The PDK used here is IHP SG13G2 with a modified .lib file: the timing, capacitance and power values were changed, while the .lef, .gds and wire RC files are unchanged. All results below are for the modified .lib, and differ from what the original PDK gives.

--- src/rtl/xcvr_rmw_engine.sv ---
// xcvr_rmw_engine
// Command executor sitting between the fPLL/transceiver recalibration
// sequencers and the reconfiguration controller Avalon-MM management port.
// A single-cycle command pulse accepted in IDLE becomes one of these:
//   - masked read-modify-write of cmd_address
//   - write to the arbitration register (request or release the config bus)
//   - wait for the PLL/channel to drop cal_busy, with a sticky timeout flag
// busy is high for the whole life of an accepted command.
//
// Optional build macro RMW_VERIFY_EN: after the RMW write, re-read the same
// address and compare the masked bits. A mismatch sets the sticky output
// verify_err, which exists only when the macro is defined.

module xcvr_rmw_engine #(
    parameter logic [9:0]  ADDR_ARB     = 10'h000,
    parameter logic [31:0] ARB_REQ_DATA = 32'h2,
    parameter logic [31:0] ARB_REL_DATA = 32'h1,
    parameter int          CAL_SETTLE   = 16,
    parameter int          CAL_TIMEOUT  = 1000000
) (
    input  logic        clk,
    input  logic        reset_n,
    input  logic        cmd_reconfig,
    input  logic        cmd_req_cbus,
    input  logic        cmd_rel_cbus,
    input  logic        cmd_wcalib,
    input  logic [9:0]  cmd_address,
    input  logic [31:0] cmd_data,
    input  logic [31:0] cmd_mask,
    output logic        busy,
    output logic        cal_timeout,
    output logic [9:0]  mgmt_address,
    output logic [31:0] mgmt_writedata,
    input  logic [31:0] mgmt_readdata,
    output logic        mgmt_write,
    output logic        mgmt_read,
    input  logic        mgmt_waitrequest,
`ifdef RMW_VERIFY_EN
    output logic        verify_err,
`endif
    input  logic        cal_busy
);

    // State encoding kept as plain constants so older tools can read it.
    localparam logic [3:0] S_IDLE   = 4'd0;
    localparam logic [3:0] S_ARBW   = 4'd1;
    localparam logic [3:0] S_RD     = 4'd2;
    localparam logic [3:0] S_MOD    = 4'd3;
    localparam logic [3:0] S_WR     = 4'd4;
    localparam logic [3:0] S_VRD    = 4'd5;
    localparam logic [3:0] S_CMP    = 4'd6;
    localparam logic [3:0] S_SETTLE = 4'd7;
    localparam logic [3:0] S_WCAL   = 4'd8;
    localparam logic [3:0] S_DONE   = 4'd9;

    // The timeout counter runs from the wcalib command until CAL_TIMEOUT.
    localparam int TMO_W = $clog2(CAL_TIMEOUT + 1);
    localparam logic [TMO_W-1:0] TMO_MAX  = TMO_W'(CAL_TIMEOUT);
    localparam logic [TMO_W-1:0] TMO_LAST = TMO_W'(CAL_TIMEOUT - 1);
    localparam logic [TMO_W-1:0] TMO_ONE  = TMO_W'(1);

    // The settle counter counts CAL_SETTLE cycles spent in SETTLE.
    localparam int SET_W = (CAL_SETTLE > 1) ? $clog2(CAL_SETTLE) : 1;
    localparam logic [SET_W-1:0] SET_LAST = SET_W'(CAL_SETTLE - 1);
    localparam logic [SET_W-1:0] SET_ONE  = SET_W'(1);

    logic [3:0]       state_q,   state_d;
    logic             busy_q,    busy_d;
    logic             caltmo_q,  caltmo_d;
    logic [9:0]       addr_q,    addr_d;
    logic [31:0]      wdata_q,   wdata_d;
    logic             read_q,    read_d;
    logic             write_q,   write_d;
    logic [31:0]      data_q,    data_d;
    logic [31:0]      mask_q,    mask_d;
    logic [31:0]      rdata_q,   rdata_d;
    logic [SET_W-1:0] settle_q,  settle_d;
    logic [TMO_W-1:0] tmo_q,     tmo_d;
`ifdef RMW_VERIFY_EN
    logic             verr_q,    verr_d;
`endif

    logic xfer_done;

    // A strobed transfer finishes on the first cycle waitrequest is low.
    assign xfer_done = ~mgmt_waitrequest;

    assign busy           = busy_q;
    assign cal_timeout    = caltmo_q;
    assign mgmt_address   = addr_q;
    assign mgmt_writedata = wdata_q;
    assign mgmt_read      = read_q;
    assign mgmt_write     = write_q;
`ifdef RMW_VERIFY_EN
    assign verify_err     = verr_q;
`endif

    // Next-state logic: command decode, Avalon handshakes and wait counters.
    always_comb begin
        state_d  = state_q;
        busy_d   = busy_q;
        caltmo_d = caltmo_q;
        addr_d   = addr_q;
        wdata_d  = wdata_q;
        read_d   = read_q;
        write_d  = write_q;
        data_d   = data_q;
        mask_d   = mask_q;
        rdata_d  = rdata_q;
        settle_d = settle_q;
        tmo_d    = tmo_q;
`ifdef RMW_VERIFY_EN
        verr_d   = verr_q;
`endif

        case (state_q)
            S_IDLE: begin
                if (cmd_req_cbus) begin
                    state_d = S_ARBW;
                    busy_d  = 1'b1;
                    addr_d  = ADDR_ARB;
                    wdata_d = ARB_REQ_DATA;
                    write_d = 1'b1;
                end else if (cmd_rel_cbus) begin
                    state_d = S_ARBW;
                    busy_d  = 1'b1;
                    addr_d  = ADDR_ARB;
                    wdata_d = ARB_REL_DATA;
                    write_d = 1'b1;
                end else if (cmd_reconfig) begin
                    state_d = S_RD;
                    busy_d  = 1'b1;
                    addr_d  = cmd_address;
                    data_d  = cmd_data;
                    mask_d  = cmd_mask;
                    read_d  = 1'b1;
                end else if (cmd_wcalib) begin
                    state_d  = S_SETTLE;
                    busy_d   = 1'b1;
                    settle_d = '0;
                    tmo_d    = '0;
                end
            end

            S_ARBW: begin
                if (xfer_done) begin
                    write_d = 1'b0;
                    state_d = S_DONE;
                end
            end

            S_RD: begin
                if (xfer_done) begin
                    read_d  = 1'b0;
                    rdata_d = mgmt_readdata;
                    state_d = S_MOD;
                end
            end

            S_MOD: begin
                wdata_d = (rdata_q & ~mask_q) | (data_q & mask_q);
                write_d = 1'b1;
                state_d = S_WR;
            end

            S_WR: begin
                if (xfer_done) begin
                    write_d = 1'b0;
`ifdef RMW_VERIFY_EN
                    read_d  = 1'b1;
                    state_d = S_VRD;
`else
                    state_d = S_DONE;
`endif
                end
            end

`ifdef RMW_VERIFY_EN
            S_VRD: begin
                if (xfer_done) begin
                    read_d  = 1'b0;
                    rdata_d = mgmt_readdata;
                    state_d = S_CMP;
                end
            end

            S_CMP: begin
                if (((rdata_q ^ wdata_q) & mask_q) != 32'h0) begin
                    verr_d = 1'b1;
                end
                state_d = S_DONE;
            end
`endif

            S_SETTLE: begin
                if (tmo_q != TMO_MAX) begin
                    tmo_d = tmo_q + TMO_ONE;
                end
                if (settle_q >= SET_LAST) begin
                    state_d = S_WCAL;
                end else begin
                    settle_d = settle_q + SET_ONE;
                end
            end

            S_WCAL: begin
                if (!cal_busy) begin
                    state_d = S_DONE;
                end else begin
                    if (tmo_q != TMO_MAX) begin
                        tmo_d = tmo_q + TMO_ONE;
                    end
                    if (tmo_q >= TMO_LAST) begin
                        caltmo_d = 1'b1;
                        state_d  = S_DONE;
                    end
                end
            end

            S_DONE: begin
                busy_d  = 1'b0;
                state_d = S_IDLE;
            end

            default: begin
                state_d = S_IDLE;
                busy_d  = 1'b0;
                read_d  = 1'b0;
                write_d = 1'b0;
            end
        endcase
    end

    // State and datapath registers; reset aborts any transfer at once.
    always_ff @(posedge clk or negedge reset_n) begin
        if (!reset_n) begin
            state_q  <= S_IDLE;
            busy_q   <= 1'b0;
            caltmo_q <= 1'b0;
            addr_q   <= '0;
            wdata_q  <= '0;
            read_q   <= 1'b0;
            write_q  <= 1'b0;
            data_q   <= '0;
            mask_q   <= '0;
            rdata_q  <= '0;
            settle_q <= '0;
            tmo_q    <= '0;
`ifdef RMW_VERIFY_EN
            verr_q   <= 1'b0;
`endif
        end else begin
            state_q  <= state_d;
            busy_q   <= busy_d;
            caltmo_q <= caltmo_d;
            addr_q   <= addr_d;
            wdata_q  <= wdata_d;
            read_q   <= read_d;
            write_q  <= write_d;
            data_q   <= data_d;
            mask_q   <= mask_d;
            rdata_q  <= rdata_d;
            settle_q <= settle_d;
            tmo_q    <= tmo_d;
`ifdef RMW_VERIFY_EN
            verr_q   <= verr_d;
`endif
        end
    end

endmodule

--- config.mk ---
export PLATFORM = ihp-sg13g2
export DESIGN_NAME = xcvr_rmw_engine
export DESIGN_NICKNAME = d
export VERILOG_FILES = /design/src/rtl/xcvr_rmw_engine.sv
export SDC_FILE = /design/constraint.sdc
export NUM_CORES = 1
export LEC_CHECK = 0
export BUFFER_PORTS_ARGS = -buffer_cell sg13g2_buf_2
export CORE_MARGIN = 24
export CORE_UTILIZATION = 47
export CTS_BUF_LIST = sg13g2_buf_8
export DETAILED_ROUTE_END_ITERATION = 16
export LIB_FILES = /design/modified/sg13g2_stdcell_typ_1p20V_25C.lib
export PLACE_DENSITY_LB_ADDON = 0.12
export SLEW_MARGIN = 20
export SYNTH_ARGS = -nofsm -noshare
export SYNTH_HDL_FRONTEND = slang
export SYNTH_SLANG_ARGS = --single-unit
--- constraint.sdc ---
create_clock -name clk -period 5.6 [get_ports clk]
set_clock_uncertainty 0.15 [all_clocks]
set_input_delay 0.28 -clock clk [delete_from_list [all_inputs] [get_ports clk]]
set_output_delay 0.28 -clock clk [all_outputs]
set_load 0.02 [all_outputs]
--- ihp-sg13g2_excerpts/config.mk ---
# Excerpt of ihp-sg13g2/config.mk
# The design's config.mk overrides what is set with ?=.
export DONT_USE_CELLS += \
sg13g2_lgcp_1 \
sg13g2_sighold \
sg13g2_slgcp_1 \
sg13g2_dfrbp_2
export MIN_ROUTING_LAYER    ?= Metal2
export MAX_ROUTING_LAYER    ?= Metal5
--- ihp-sg13g2_excerpts/tech.lef ---
# Excerpt of ihp-sg13g2/lef/sg13g2_tech.lef
LAYER Metal1
  TYPE ROUTING ;
  DIRECTION HORIZONTAL ;
  PITCH 0.42 ;
  WIDTH 0.16 ;
END Metal1
LAYER Metal2
  TYPE ROUTING ;
  DIRECTION VERTICAL ;
  PITCH 0.48 ;
  WIDTH 0.20 ;
END Metal2
LAYER Metal3
  TYPE ROUTING ;
  DIRECTION HORIZONTAL ;
  PITCH 0.42 ;
  WIDTH 0.20 ;
END Metal3
LAYER Metal4
  TYPE ROUTING ;
  DIRECTION VERTICAL ;
  PITCH 0.48 ;
  WIDTH 0.20 ;
END Metal4
LAYER Metal5
  TYPE ROUTING ;
  DIRECTION HORIZONTAL ;
  PITCH 0.42 ;
  WIDTH 0.20 ;
END Metal5
# Excerpt of ihp-sg13g2/lef/sg13g2_stdcell.lef
SITE CoreSite
  CLASS CORE ;
  SIZE 0.48 BY 3.78 ;
END CoreSite
--- ihp-sg13g2_excerpts/setRC.tcl ---
# Excerpt of ihp-sg13g2/setRC.tcl
# Resistance in kohm and capacitance in pF, per um of wire. Final timing uses extracted values instead.
set_layer_rc -layer Metal2 -resistance 2.53519E-03 -capacitance 1.69121E-04
set_layer_rc -layer Metal3 -resistance 1.54329E-03 -capacitance 1.82832E-04
set_layer_rc -layer Metal4 -resistance 6.31424E-04 -capacitance 1.66454E-04
set_layer_rc -layer Metal5 -resistance 6.84051E-04 -capacitance 8.57431E-05
set_wire_rc -signal -resistance 2.07259E-03 -capacitance 1.73072E-04
set_wire_rc -clock -resistance 2.48603E-03 -capacitance 1.44812E-04
--- ihp-sg13g2_excerpts/modified/cells.lib ---
/* Modified .lib (not the original IHP SG13G2 values) */
/* An excerpt, not the whole library; the values are the modified ones that the flow read. It holds,
   for a selection of cell families, the type with the most total area after synthesis (run 1). It
   also covers part of the worst setup path after synthesis (run 1). Some of that path's arcs have
   their delay table, with only the index points near the path's slews and loads. Where several
   tables fit an arc's edges, the slowest sets its delay; tables that set no delay on this path are
   left out. The other tables are samples, cut to their first index points. Other cells, attributes
   and tables are omitted. */
/* /design/modified/sg13g2_stdcell_typ_1p20V_25C.lib (modified) */
library (sg13g2_stdcell_typ_1p20V_25C) {
  delay_model : table_lookup;
  capacitive_load_unit (1,pf);
  leakage_power_unit : "1pW";
  time_unit : "1ns";
  voltage_unit : "1V";
  nom_voltage : 1.2;
  power_lut_template (POWER_7x7ds1) {
    variable_1 : input_transition_time;
    variable_2 : total_output_net_capacitance;
  }
  lu_table_template (TIMING_DELAY_7x7ds1) {
    variable_1 : input_net_transition;
    variable_2 : total_output_net_capacitance;
  }
  power_lut_template (passive_POWER_7x1ds1) {
    variable_1 : input_transition_time;
  }
  cell (sg13g2_a22oi_1) {
    area : 10.8486;
    cell_leakage_power : 155.529;
    pin (Y) {
      direction : "output";
      function : "!((A1*A2)+(B1*B2))";
      timing () {
        related_pin : "A1";
        timing_sense : negative_unate;
        timing_type : combinational;
        cell_rise (TIMING_DELAY_7x7ds1) {
          index_1 ("0.0186, 0.0966");
          index_2 ("0.001, 0.0234, 0.039");
          values ( \
            "0.0616458, 0.211527, 0.314345", \
            "0.0935119, 0.249496, 0.352739" \
          );
        }
      }
      internal_power () {
        related_pin : "B2";
        rise_power (POWER_7x7ds1) {
          index_1 ("0.0186, 0.0966, 0.174");
          index_2 ("0.001, 0.0234");
          values ( \
            "0.0043663, 0.0047786", \
            "0.00391949, 0.00439707", \
            "0.00400791, 0.00436432" \
          );
        }
      }
    }
    pin (A1) {
      direction : "input";
      capacitance : 0.00344501;
    }
    pin (A2) {
      direction : "input";
      capacitance : 0.00343622;
    }
    pin (B1) {
      direction : "input";
      capacitance : 0.00337204;
    }
    pin (B2) {
      direction : "input";
      capacitance : 0.00334708;
    }
  }
  cell (sg13g2_and2_1) {
    area : 9.072;
    cell_leakage_power : 187.15;
    pin (X) {
      direction : "output";
      function : "(A*B)";
      timing () {
        related_pin : "B";
        timing_sense : positive_unate;
        timing_type : combinational;
        cell_rise (TIMING_DELAY_7x7ds1) {
          index_1 ("0.0186, 0.0966, 0.174");
          index_2 ("0.001, 0.0234");
          values ( \
            "0.0977929, 0.192796", \
            "0.140459, 0.236551", \
            "0.169547, 0.267292" \
          );
        }
      }
    }
    pin (A) {
      direction : "input";
      capacitance : 0.00302565;
    }
    pin (B) {
      direction : "input";
      capacitance : 0.00301798;
    }
  }
  cell (sg13g2_and3_1) {
    area : 12.7008;
    pin (X) {
      direction : "output";
      function : "(A*B*C)";
      timing () {
        related_pin : "C";
        timing_sense : positive_unate;
        timing_type : combinational;
        cell_rise (TIMING_DELAY_7x7ds1) {
          index_1 ("0.0186, 0.0966, 0.174");
          index_2 ("0.001, 0.0234");
          values ( \
            "0.142093, 0.246087", \
            "0.18216, 0.287055", \
            "0.210835, 0.317742" \
          );
        }
      }
    }
    pin (A) {
      direction : "input";
      capacitance : 0.00301751;
    }
    pin (B) {
      direction : "input";
      capacitance : 0.00299215;
    }
    pin (C) {
      direction : "input";
      capacitance : 0.00300175;
    }
  }
  cell (sg13g2_buf_1) {
    area : 7.2576;
    pin (X) {
      direction : "output";
      function : "A";
      timing () {
        related_pin : "A";
        timing_sense : positive_unate;
        timing_type : combinational;
        cell_rise (TIMING_DELAY_7x7ds1) {
          index_1 ("0.0186, 0.0966");
          index_2 ("0.001, 0.0234");
          values ( \
            "0.0805155, 0.18681", \
            "0.134418, 0.241749" \
          );
        }
      }
    }
    pin (A) {
      direction : "input";
      capacitance : 0.00262553;
    }
  }
  cell (sg13g2_buf_8) {
    area : 23.5872;
    cell_leakage_power : 803.52;
    pin (X) {
      direction : "output";
      function : "A";
    }
    pin (A) {
      direction : "input";
      capacitance : 0.0099363;
    }
  }
  cell (sg13g2_dfrbpq_1) {
    area : 48.9888;
    cell_leakage_power : 622.83;
    pin (Q) {
      direction : "output";
      function : "IQ";
      timing () {
        related_pin : "CLK";
        timing_sense : non_unate;
        timing_type : rising_edge;
        cell_rise (TIMING_DELAY_7x7ds1) {
          index_1 ("0.0186, 0.0966, 0.174");
          index_2 ("0.001, 0.0234");
          values ( \
            "0.142244, 0.201616", \
            "0.176434, 0.236329", \
            "0.199792, 0.259578" \
          );
        }
      }
    }
    pin (CLK) {
      direction : "input";
      capacitance : 0.00412682;
      internal_power () {
        rise_power (passive_POWER_7x1ds1) {
          index_1 ("0.0186, 0.0966");
          values ( \
            "0.0122619, 0.0118332" \
          );
        }
      }
    }
    pin (D) {
      direction : "input";
      capacitance : 0.00211523;
    }
    pin (RESET_B) {
      direction : "input";
      capacitance : 0.00757912;
    }
    ff (IQ,IQN) {
      clear : "RESET_B'";
      clocked_on : "CLK";
      next_state : "D";
    }
  }
  cell (sg13g2_inv_1) {
    area : 5.4432;
    cell_leakage_power : 127.896;
    pin (Y) {
      direction : "output";
      function : "!(A)";
      timing () {
        related_pin : "A";
        timing_sense : negative_unate;
        timing_type : combinational;
        cell_rise (TIMING_DELAY_7x7ds1) {
          index_1 ("0.0186, 0.0966, 0.174");
          index_2 ("0.001, 0.0234");
          values ( \
            "0.0224155, 0.0925376", \
            "0.0434184, 0.138843", \
            "0.0539106, 0.175523" \
          );
        }
      }
    }
    pin (A) {
      direction : "input";
      capacitance : 0.00361299;
    }
  }
  cell (sg13g2_mux2_1) {
    area : 18.144;
    cell_leakage_power : 450.8;
    pin (X) {
      direction : "output";
      function : "(!S*A0)+(S*A1)";
      timing () {
        related_pin : "S";
        timing_sense : negative_unate;
        timing_type : combinational;
        when : "(A0 * !A1)";
        cell_fall (TIMING_DELAY_7x7ds1) {
          index_1 ("0.0966, 0.174, 0.3294");
          index_2 ("0.001, 0.0234, 0.039");
          values ( \
            "0.273467, 0.378415, 0.436051", \
            "0.307293, 0.412053, 0.469926", \
            "0.355813, 0.460723, 0.518437" \
          );
        }
      }
      internal_power () {
        related_pin : "S";
        rise_power (POWER_7x7ds1) {
          index_1 ("0.0186, 0.0966");
          index_2 ("0.001, 0.0234");
          values ( \
            "0.0142505, 0.0148481", \
            "0.0141071, 0.0146744" \
          );
        }
      }
    }
    pin (A0) {
      direction : "input";
      capacitance : 0.00311422;
    }
    pin (A1) {
      direction : "input";
      capacitance : 0.00323076;
    }
    pin (S) {
      direction : "input";
      capacitance : 0.00565635;
    }
  }
  cell (sg13g2_nand4_1) {
    area : 10.8864;
    cell_leakage_power : 194.132;
    pin (Y) {
      direction : "output";
      function : "!(A*B*C*D)";
      timing () {
        related_pin : "A";
        timing_sense : negative_unate;
        timing_type : combinational;
        cell_rise (TIMING_DELAY_7x7ds1) {
          index_1 ("0.0186, 0.0966");
          index_2 ("0.001, 0.0234");
          values ( \
            "0.0414267, 0.137944", \
            "0.0798385, 0.203677" \
          );
        }
      }
    }
    pin (A) {
      direction : "input";
      capacitance : 0.00347395;
    }
    pin (B) {
      direction : "input";
      capacitance : 0.00364251;
    }
    pin (C) {
      direction : "input";
      capacitance : 0.00366517;
    }
    pin (D) {
      direction : "input";
      capacitance : 0.0036292;
    }
  }
  cell (sg13g2_nor2_1) {
    area : 7.2576;
    cell_leakage_power : 123.556;
    pin (Y) {
      direction : "output";
      function : "!(A+B)";
      timing () {
        related_pin : "A";
        timing_sense : negative_unate;
        timing_type : combinational;
        cell_rise (TIMING_DELAY_7x7ds1) {
          index_1 ("0.0186, 0.0966");
          index_2 ("0.001, 0.0234");
          values ( \
            "0.0453037, 0.18675", \
            "0.0708594, 0.220363" \
          );
        }
      }
    }
    pin (A) {
      direction : "input";
      capacitance : 0.00413532;
    }
    pin (B) {
      direction : "input";
      capacitance : 0.00396992;
    }
  }
  cell (sg13g2_o21ai_1) {
    area : 9.072;
    cell_leakage_power : 193.759;
    pin (Y) {
      direction : "output";
      function : "!((A1+A2)*B1)";
      timing () {
        related_pin : "A1";
        timing_sense : negative_unate;
        timing_type : combinational;
        cell_rise (TIMING_DELAY_7x7ds1) {
          index_1 ("0.0186, 0.0966");
          index_2 ("0.001, 0.0234");
          values ( \
            "0.0828835, 0.277297", \
            "0.118232, 0.31748" \
          );
        }
      }
    }
    pin (A1) {
      direction : "input";
      capacitance : 0.00340527;
    }
    pin (A2) {
      direction : "input";
      capacitance : 0.00337401;
    }
    pin (B1) {
      direction : "input";
      capacitance : 0.00324173;
    }
  }
  cell (sg13g2_or4_1) {
    area : 14.5152;
    cell_leakage_power : 137.761;
    pin (X) {
      direction : "output";
      function : "(A+B+C+D)";
      timing () {
        related_pin : "A";
        timing_sense : positive_unate;
        timing_type : combinational;
        cell_rise (TIMING_DELAY_7x7ds1) {
          index_1 ("0.0186, 0.0966");
          index_2 ("0.001, 0.0234");
          values ( \
            "0.0695765, 0.141307", \
            "0.113949, 0.185522" \
          );
        }
      }
    }
    pin (A) {
      direction : "input";
      capacitance : 0.00333833;
    }
    pin (B) {
      direction : "input";
      capacitance : 0.00322132;
    }
    pin (C) {
      direction : "input";
      capacitance : 0.00317906;
    }
    pin (D) {
      direction : "input";
      capacitance : 0.00307315;
    }
  }
  cell (sg13g2_xor2_1) {
    area : 14.5152;
    cell_leakage_power : 255.047;
    pin (X) {
      direction : "output";
      function : "(A^B)";
      timing () {
        related_pin : "A";
        timing_sense : non_unate;
        timing_type : combinational;
        cell_rise (TIMING_DELAY_7x7ds1) {
          index_1 ("0.0186, 0.0966");
          index_2 ("0.001, 0.0234, 0.039");
          values ( \
            "0.0704714, 0.2288, 0.33724", \
            "0.104808, 0.26852, 0.377312" \
          );
        }
      }
    }
    pin (A) {
      direction : "input";
      capacitance : 0.0074114;
    }
    pin (B) {
      direction : "input";
      capacitance : 0.00662494;
    }
  }
}
Results with the modified .lib:
; ---- After elaboration in Yosys (flattened, before gate mapping)
; Index checks and enable logic that the tools add are counted.
[word_totals]
reg_bits = 170
output_inout_bits = 46
[classes]
addsub = 2
n_lt_le_gt_ge = 2
n_eq_ne = 21
n_mux = 42
bitwise_logic = 10
reduce_logical = 20
[op_table]
columns = op, n
row1 = 20-bit 2-to-1 mux, 6
row2 = 32-bit bitwise AND, 2
row3 = 32-bit 2-to-1 mux, 2
row4 = 32-bit one-hot mux with 2 select lines, 1
row5 = 20-bit one-hot mux with 3 select lines, 1
row6 = 4-bit 2-to-1 mux, 14
row7 = 32-bit inverter, 1
row8 = 32-bit bitwise OR, 1
row9 = 10-bit 2-to-1 mux, 3
row10 = 4-bit one-hot mux with 6 select lines, 1
row11 = 20-bit by 1-bit adder with 20-bit output (second input constant), 1
row12 = 20-bit greater-or-equal comparator (second input constant), 1
row13 = 2-bit inequality test (second input constant), 10
row14 = 20-bit inequality test (second input constant), 1
row15 = 6-bit AND reduction, 2
row16 = 6-bit OR reduction, 2
row17 = 1-bit 2-to-1 mux, 10
row18 = 5-bit AND reduction, 2
row19 = 4-bit by 2-bit == test with 1-bit output (second input constant), 2
row20 = 4-bit by 3-bit == test with 1-bit output (second input constant), 2
row21 = 4-bit == test (second input constant), 2
row22 = 4-bit one-hot mux with 2 select lines, 1
row23 = 2-bit AND reduction, 4
row24 = 3-bit inequality test (second input constant), 2
row25 = 15 further kinds, 23

; ---- Depth between registers and ports, before layout
; Gate-level depths: netlist (run 1).
[depth]
ltp_word = 5
depth_mapped = 8
mapped_depth_nobuf = 5

; ---- Worst setup path after synthesis (run 1)
; No wires, ideal clock.
[synth_path]
kind = input to register
start = in cmd_req_cbus
end = reg mask_q[23]
t_arrival_ns = 1.766
required_time_ns = 5.332
slack_ns = 3.566
cell_stages = 7
n_path_buf = 3
path_cell_list = nor2_1 and3_1 and2_1 buf_1 buf_2 buf_2 mux2_1
[synth_via]
elab_chain_cells = 2
[synth_lines]
columns = element, line
row1 = start: declaration, 24  ; input logic cmd_req_cbus,
row2 = 1-bit inverter (no source line), -
row3 = 4-bit AND reduction (no source line), -
row4 = end signal: assignment, 261  ; mask_q <= mask_d;
row5 = end: declaration, 75  ; logic [31:0] mask_q, mask_d;
; Every way passes these cells.
; A chain may end at the register's enable or synchronous reset.

; ---- Worst setup path in the final report (run 1)
[layout_path]
start = in cmd_rel_cbus
end = reg data_q[24]
[layout_via]
elab_chain_cells = 2
[layout_lines]
columns = element, line
row1 = start: declaration, 25  ; input logic cmd_rel_cbus,
row2 = 1-bit inverter (no source line), -
row3 = 4-bit AND reduction (no source line), -
row4 = end signal: assignment, 260  ; data_q <= data_d;
row5 = end: declaration, 74  ; logic [31:0] data_q, data_d;
; Every way passes these cells.

; ---- Use of the excerpt's cells after synthesis (run 1)
[synth_cell_usage]
columns = lib_cell, n, total_area_um2
row1 = dfrbpq_1, 170, 8328.1
row2 = mux2_1, 146, 2649.0
row3 = a22oi_1, 45, 488.2
row4 = inv_1, 60, 326.6
row5 = nor2_1, 30, 217.7
row6 = o21ai_1, 21, 190.5
row7 = buf_8, 8, 188.7
row8 = buf_1, 24, 174.2
row9 = nand4_1, 12, 130.6
row10 = and2_1, 14, 127.0
row11 = or4_1, 5, 72.6
row12 = and3_1, 4, 50.8
row13 = xor2_1, 3, 43.5
row14 = types not in the excerpt (21), 118, 1262.8
row15 = all cells, 660, 14250.4

; ---- Slew, load and delay along the worst setup path after synthesis (run 1)
; No wires, ideal clock.
[synth_launch]
kind = input to register
input_arrival_ns = 0.2800
[synth_arcs]
columns = lib_cell, pins, edges, input_slew_ns, fanout, load_pF, cell_delay_ns, t_out_ns
row1 = nor2_1, A -> Y, fall -> rise, 0.0000, 4, 0.0132, 0.1155, 0.3955
row2 = and3_1, C -> X, rise -> rise, 0.1344, 2, 0.0065, 0.2222, 0.6178
row3 = and2_1, B -> X, rise -> rise, 0.0644, 1, 0.0027, 0.1300, 0.7477
row4 = buf_1, A -> X, rise -> rise, 0.0430, 3, 0.0084, 0.1326, 0.8804
row5 = buf_2, A -> X, rise -> rise, 0.0728, 10, 0.0436, 0.2397, 1.1200
row6 = buf_2, A -> X, rise -> rise, 0.1591, 10, 0.0571, 0.3239, 1.4439
row7 = mux2_1, S -> X, rise -> fall, 0.2040, 1, 0.0021, 0.3219, 1.7658
[synth_path_end]
t_arrival_ns = 1.7658
required_time_ns = 5.3323
slack_ns = 3.5664

Results with the modified .lib:
==> results.cfg, run 1 <==
[outcome]
outcome = complete, but fails checks
violations = max-fanout violations

[drt]
num_vias = 6045
metal4_length_um = 555
dr.pass1.iters = 4
drc_errors = 0
vias_per_cell = 5.99
postRouteAntennaNets = 0
wl_mm = 30.8
wire_per_inst_um = 30.5
drt_iter0_markers = 275
wirelength_metal2_mm = 16.2
metal3_length_mm = 14.0

[floorplanning]
num_rows = 45
fp.dieW_um = 222
pin_count = 160
die_h_um = 222
die_area_sq_mm = 0.0493
core-area_sq_mm = 0.0296
taps = 0
initial_core_util_pct = 48.2

[yosys]
synth-xor-area-share_pct = 0.306
syn_avg_cell_area_sq_um = 21.6
synth.largest_area_cell = dfrbpq_1
synth_comb_area_leader = multiplexers
yosys_most_used_dff = dfrbpq_1
syn_area_sq_mm = 0.0143
synth_most_common_cell = dfrbpq_1
synth.distinct_cells = 34
muxShareOfSynthArea_pct = 18.6
synthTopCellsByArea = dfrbpq_1 58%, mux2_1 19%, a22oi_1 3.4%
synth-compound-area-share_pct = 6.37
yosysSeqAreaShare_pct = 58.4
yosys_warnings = 1
synth_common_cells = 170 x dfrbpq_1, 146 x mux2_1, 60 x inv_1, 45 x a22oi_1, 30 x nor2_1
yosysTopAreaCellShare_pct = 58.4
synth.ff_latch_count = 170
synthCells = 660
synth_nets = 774
synth-simple-area-share_pct = 10.2

[setup_path]
end_kind = flop
crit_fanout = 8
critPathLaunchType = input port
required_ps = 5900
crit_arrival_ps = 3470
rr_endpoint = data_q[24]
rrSetupSlack_ps = 2760
crit_type = input port to flop
reg2reg_from = state_q[1]
r2r_cells = 7
crit_path_start = cmd_rel_cbus

[hold_path]
hp-start = mgmt_waitrequest
hold_path_class = input port to flop
min_to = mgmt_write
holdPathStages = 4

[timing]
setup_viol = 0
drv_fanout = 1
drv_slew = 0
tns_ps = 0
worst_pin_slew_ps = 850
timing.fmax_ghz = 0.316
fin_crit_sh_pct = 56.5
rsz0062_at_grt = false
slew-limit-headroom_pct = 66.1
whs_ps = 75.3
min_period_ps = 3160
final-hold-violation-count = 0

[grt]
gr-total-overflow = 0
grt_antenna_before_repair = 0
grt_max_degree = 17
first_global_vias = 6608
track_usage_pct = 8.44
grt_first_pass_wirelength_mm = 47.5

[clock_network]
clk_pin_slew_ps = 50
clockRootBuffer = buf_8
post_cts_resized = 0
clk_latency_ps = 570
tritoncts.num_buffers = 49
cts_tree = built
cts_setup_buffers = 0
clockBufferDepth = 3
htree_levels = 5
cts_sinks = 170

[pwr]
irDropWorstVdd_mv = 3.49
leakagePower_nw = 1090
power_density_mw_per_mm2 = 287

[placed_design]
port_buffers = 159
hpwlAfterDp_mm = 22.7
gp_congestion = 0.558

[layout]
diodes = 0
utilization_pct = 63.1
area_growth_pct = 30.8
layout-drive-gt1-share_pct = 21.6
nets = 1116
fillers = 1377

[run]
cap_violations = 0
final cells by class:
cell class | count | area (sq um) | share of cell area [%]
Sequential cell | 170 | 8330 | 44.7
Timing Repair Buffer | 336 | 3720 | 20.0
Clock inverter | 10 | 54.4 | 0.292
Multi-Input combinational cell | 385 | 5060 | 27.1
Clock buffer | 49 | 1160 | 6.20
Inverter | 60 | 327 | 1.75
timing repair:
item | 4_1_cts | 5_1_grt
setup endpoints to repair | 0 | 0
hold buffers | 109 | 0
endpoints found under the hold margin | 109 | 0
routing by layer:
metal | vias up | GRT usage [%] | part of all wire [%]
Metal5 | - | 0 | 0
Metal4 | 0 | 0.0180 | 1.8
Metal3 | 91 | 13.6 | 45
Metal2 | 2804 | 21.0 | 53
Metal1 | 3150 | - | -
registers in the layout (all words and copies together), names as in the netlist:
signal / count
tmo_q: 20
rdata_q: 32
mask_q: 32
data_q: 32
busy: 1
cal_timeout: 1
mgmt_address: 10
state_q: 4
settle_q: 4
mgmt_writedata: 32
mgmt_write: 1
mgmt_read: 1
per-stage QoR:
stage | std cells | setup WS (ps) | power [W] | area, sq um
after floorplan | 660 | 3570 | 0.00390 | 14300
after global placement | 842 | 2560 | 0.00422 | 15700
after detailed placement | 842 | 2440 | 0.00425 | 15700
after CTS | 1010 | 2440 | 0.00537 | 18600
after global routing | 1010 | 2240 | 0.00557 | 18600
final | 1010 | 2440 | 0.00536 | 18600
layout by cell type (no fill, tap or decap), types with 5 or more instances in the layout:
cell,n
o21ai_1,21
nand2b_1,7
dfrbpq_1,170
a22oi_1,45
inv_1,70
nor3_1,8
a21oi_1,9
nor4_1,16
buf_1,67
mux2_1,146
nand3_1,12
or4_1,5
buf_8,49
nor2_1,30
nand4_1,12
a21o_1,7
nor2b_1,5
nand2_1,17
and2_1,14
buf_2,159
dlygate4sd3_1,109
logic make-up (layout without fill, tap and decap cells):
logic type | count (synthesis) | count (layout)
XOR/XNOR | 3 | 3
multiplexers | 146 | 146
AND/OR/NAND/NOR | 150 | 150
AO/OA/AOI/OAI | 86 | 86
buffers and inverters | 105 | 455
flip-flops | 170 | 170
worst max-delay path: stages:
cell,delay (ps)
dlygate4sd3_1,590
buf_2,180
nor2_1,170
and3_1,250
and2_1,300
buf_1,370
buf_1,410
buf_1,490
mux2_1,400
how the worst max path moves through the flow:
stage,end
CTS,data_q[29]
floorplan,mask_q[23]
finish,data_q[24]
global route,data_q[24]
detailed placement,data_q[29]
global placement,mask_q[29]
where the power goes:
group | internal (W) | switching [W] | total (W)
clock network | 0.000642 | 0.000443 | 0.00109
logic | 0.000813 | 0.000580 | 0.00139
registers | 0.00264 | 0.000239 | 0.00288
total | 0.00409 | 0.00126 | 0.00536
Power figures use the tool's default switching activity.
==> run 2, diff against run 1 <==
==> constraint.sdc (replaced) <==
create_clock -name clk -period 2.55 [get_ports clk]
set_clock_uncertainty 0.15 [all_clocks]
set_input_delay 0.1275 -clock clk [delete_from_list [all_inputs] [get_ports clk]]
set_output_delay 0.1275 -clock clk [all_outputs]
set_load 0.02 [all_outputs]
Results with the modified .lib:
==> run 2 against run 1 <==
  * The run still ends with max-fanout violations unresolved
  * Global-route usage increased by 0.15 points
  * Register-to-register slack worse by 2600 ps
  * Clock power grew 120%
  * Largest cell class unchanged
  * Largest power group unchanged
  * Highest routed layer unchanged
==> results.cfg, run 2 (synthesis gave the netlist of run 1 again) <==
[setup_path]
crit_type = flop to flop
end_kind = flop
crit_path_cell_trace = and2_2 -> and2_1 -> buf_2 -> mux2_1 -> dlygate4sd3_1 -> nor2_1 -> a21o_1
critPathLaunchType = flop
slowest_stage = dlygate4sd3_1
crit_fanout = 8
critPathMaxStageDelay_ps = 650
timing.critical_path.buf_inv = 2
path_delay_family = buffers and inverters
rrSetupSlack_ps = 180
required_ps = 2870
crit_arrival_ps = 2680

[clock_network]
cts_sinks = 170
cts_tree = built
clockRootBuffer = buf_8
clockBufferDepth = 3
clk_pin_slew_ps = 50
cts_setup_buffers = 0
htree_levels = 5
clk_latency_ps = 580
tritoncts.num_buffers = 49

[grt]
track_usage_pct = 8.59
grt_antenna_before_repair = 0
first_global_vias = 6804
grt_first_pass_wirelength_mm = 48.1
grt_max_degree = 17
gr-total-overflow = 0

[floorplanning]
taps = 0
core-area_sq_mm = 0.0296
fp.dieW_um = 222
num_rows = 45
die_area_sq_mm = 0.0493
pin_count = 160
die_h_um = 222
initial_core_util_pct = 48.2

[drt]
num_vias = 6203
wl_mm = 31.6
dr.pass1.iters = 4
vias_per_cell = 5.97
drt_iter0_markers = 248
wire_per_inst_um = 30.4
postRouteAntennaNets = 0
drc_errors = 0

[pwr]
irDropWorstVdd_mv = 8.04
leakagePower_nw = 1070
power_density_mw_per_mm2 = 622

[layout]
layout-drive-gt1-share_pct = 22.6
diodes = 0
area_growth_pct = 33.2
nets = 1145
final_cell_mix = 173 x buf_2, 170 x dfrbpq_1, 146 x mux2_1
layout.cells.most_common = buf_2

[run]
cap_violations = 0

[timing]
final-hold-violation-count = 0
setup_viol = 0
drv_fanout = 1
min_period_ps = 2370
whs_ps = 56.9
worst_pin_slew_ps = 572
fin_crit_sh_pct = 92.8
rsz0062_at_grt = false
timing.fmax_ghz = 0.423
tns_ps = 0
drv_slew = 0
slew-limit-headroom_pct = 77.2

[placed_design]
hpwlAfterDp_mm = 23.5
gp_congestion = 0.563
port_buffers = 159

[outcome]
outcome = complete, but fails checks
violations = max-fanout violations

[hold_path]
hold_path_class = input port to flop
-- run 2: changes by cell type in the layout (fill, tap and decap cells not counted) --
cell / previous run / this run
buf_2: 159 / 173
buf_1: 67 / 73
dlygate4sd3_1: 109 / 115
buf_8: 49 / 52
-- run 2: report_power, final --
group          switching (W)  internal (W)  total, W
combinational        0.00126       0.00182   0.00308
clock               0.000984       0.00141   0.00239
sequential          0.000547       0.00579   0.00634
-- run 2: timing repair --
item                                   4_1_cts  5_1_grt
setup endpoints to repair                    0        4
hold buffers                               115        0
resized for setup                            0        2
endpoints found under the hold margin      116        0
-- run 2: layout make-up --
type,count,area (sq um)
Timing Repair Buffer,365,4060
Fill cell,1362,10600
Inverter,60,327
Multi-Input combinational cell,385,5060
Clock buffer,49,1160
Sequential cell,170,8330
Clock inverter,10,54.4
-- run 2: worst paths after layout --
path	from	end	cells past startpoint
hold / removal	cmd_rel_cbus	busy	5
hold reg to reg	cal_timeout	cal_timeout	1
min in group asynchronous	reset_n	mgmt_writedata[10]	3
max in group asynchronous	reset_n	rdata_q[6]	6
setup reg to reg	state_q[1]	mgmt_writedata[0]	7
setup / recovery	state_q[1]	mgmt_writedata[0]	7
-- run 2: worst reg2reg max path, delay by kind of cell, from the launching register on --
family	cells	stage delay, ps
buffers and inverters	2	920
and+or+nand+nor	3	500
muxes	1	320
DFF	1	280
AOI/OAI and AO/OA	1	90
-- run 2: stage by stage --
step / total power [W] / setup slack [ps] / util, % / instance area [sq um] / instances
final: 0.0118 / 183 / 64.2 / 19000 / 1039
after floorplan: 0.00857 / 524 / - / 14300 / 660
after global placement: 0.00930 / 320 / 53.7 / 15900 / 862
after CTS: 0.0119 / 49.9 / 64.2 / 19000 / 1039
after global routing: 0.0123 / 42.2 / 64.2 / 19000 / 1039
after detailed placement: 0.00938 / 33.2 / 53.8 / 15900 / 865
-- run 2: layer usage --
layer / GRT usage [%] / vias up / wire, um
Metal5: 0 / - / 0
Metal4: 0.198 / 0 / 602
Metal3: 14.2 / 118 / 14500
Metal2: 20.6 / 2869 / 16500
Metal1: - / 3216 / -
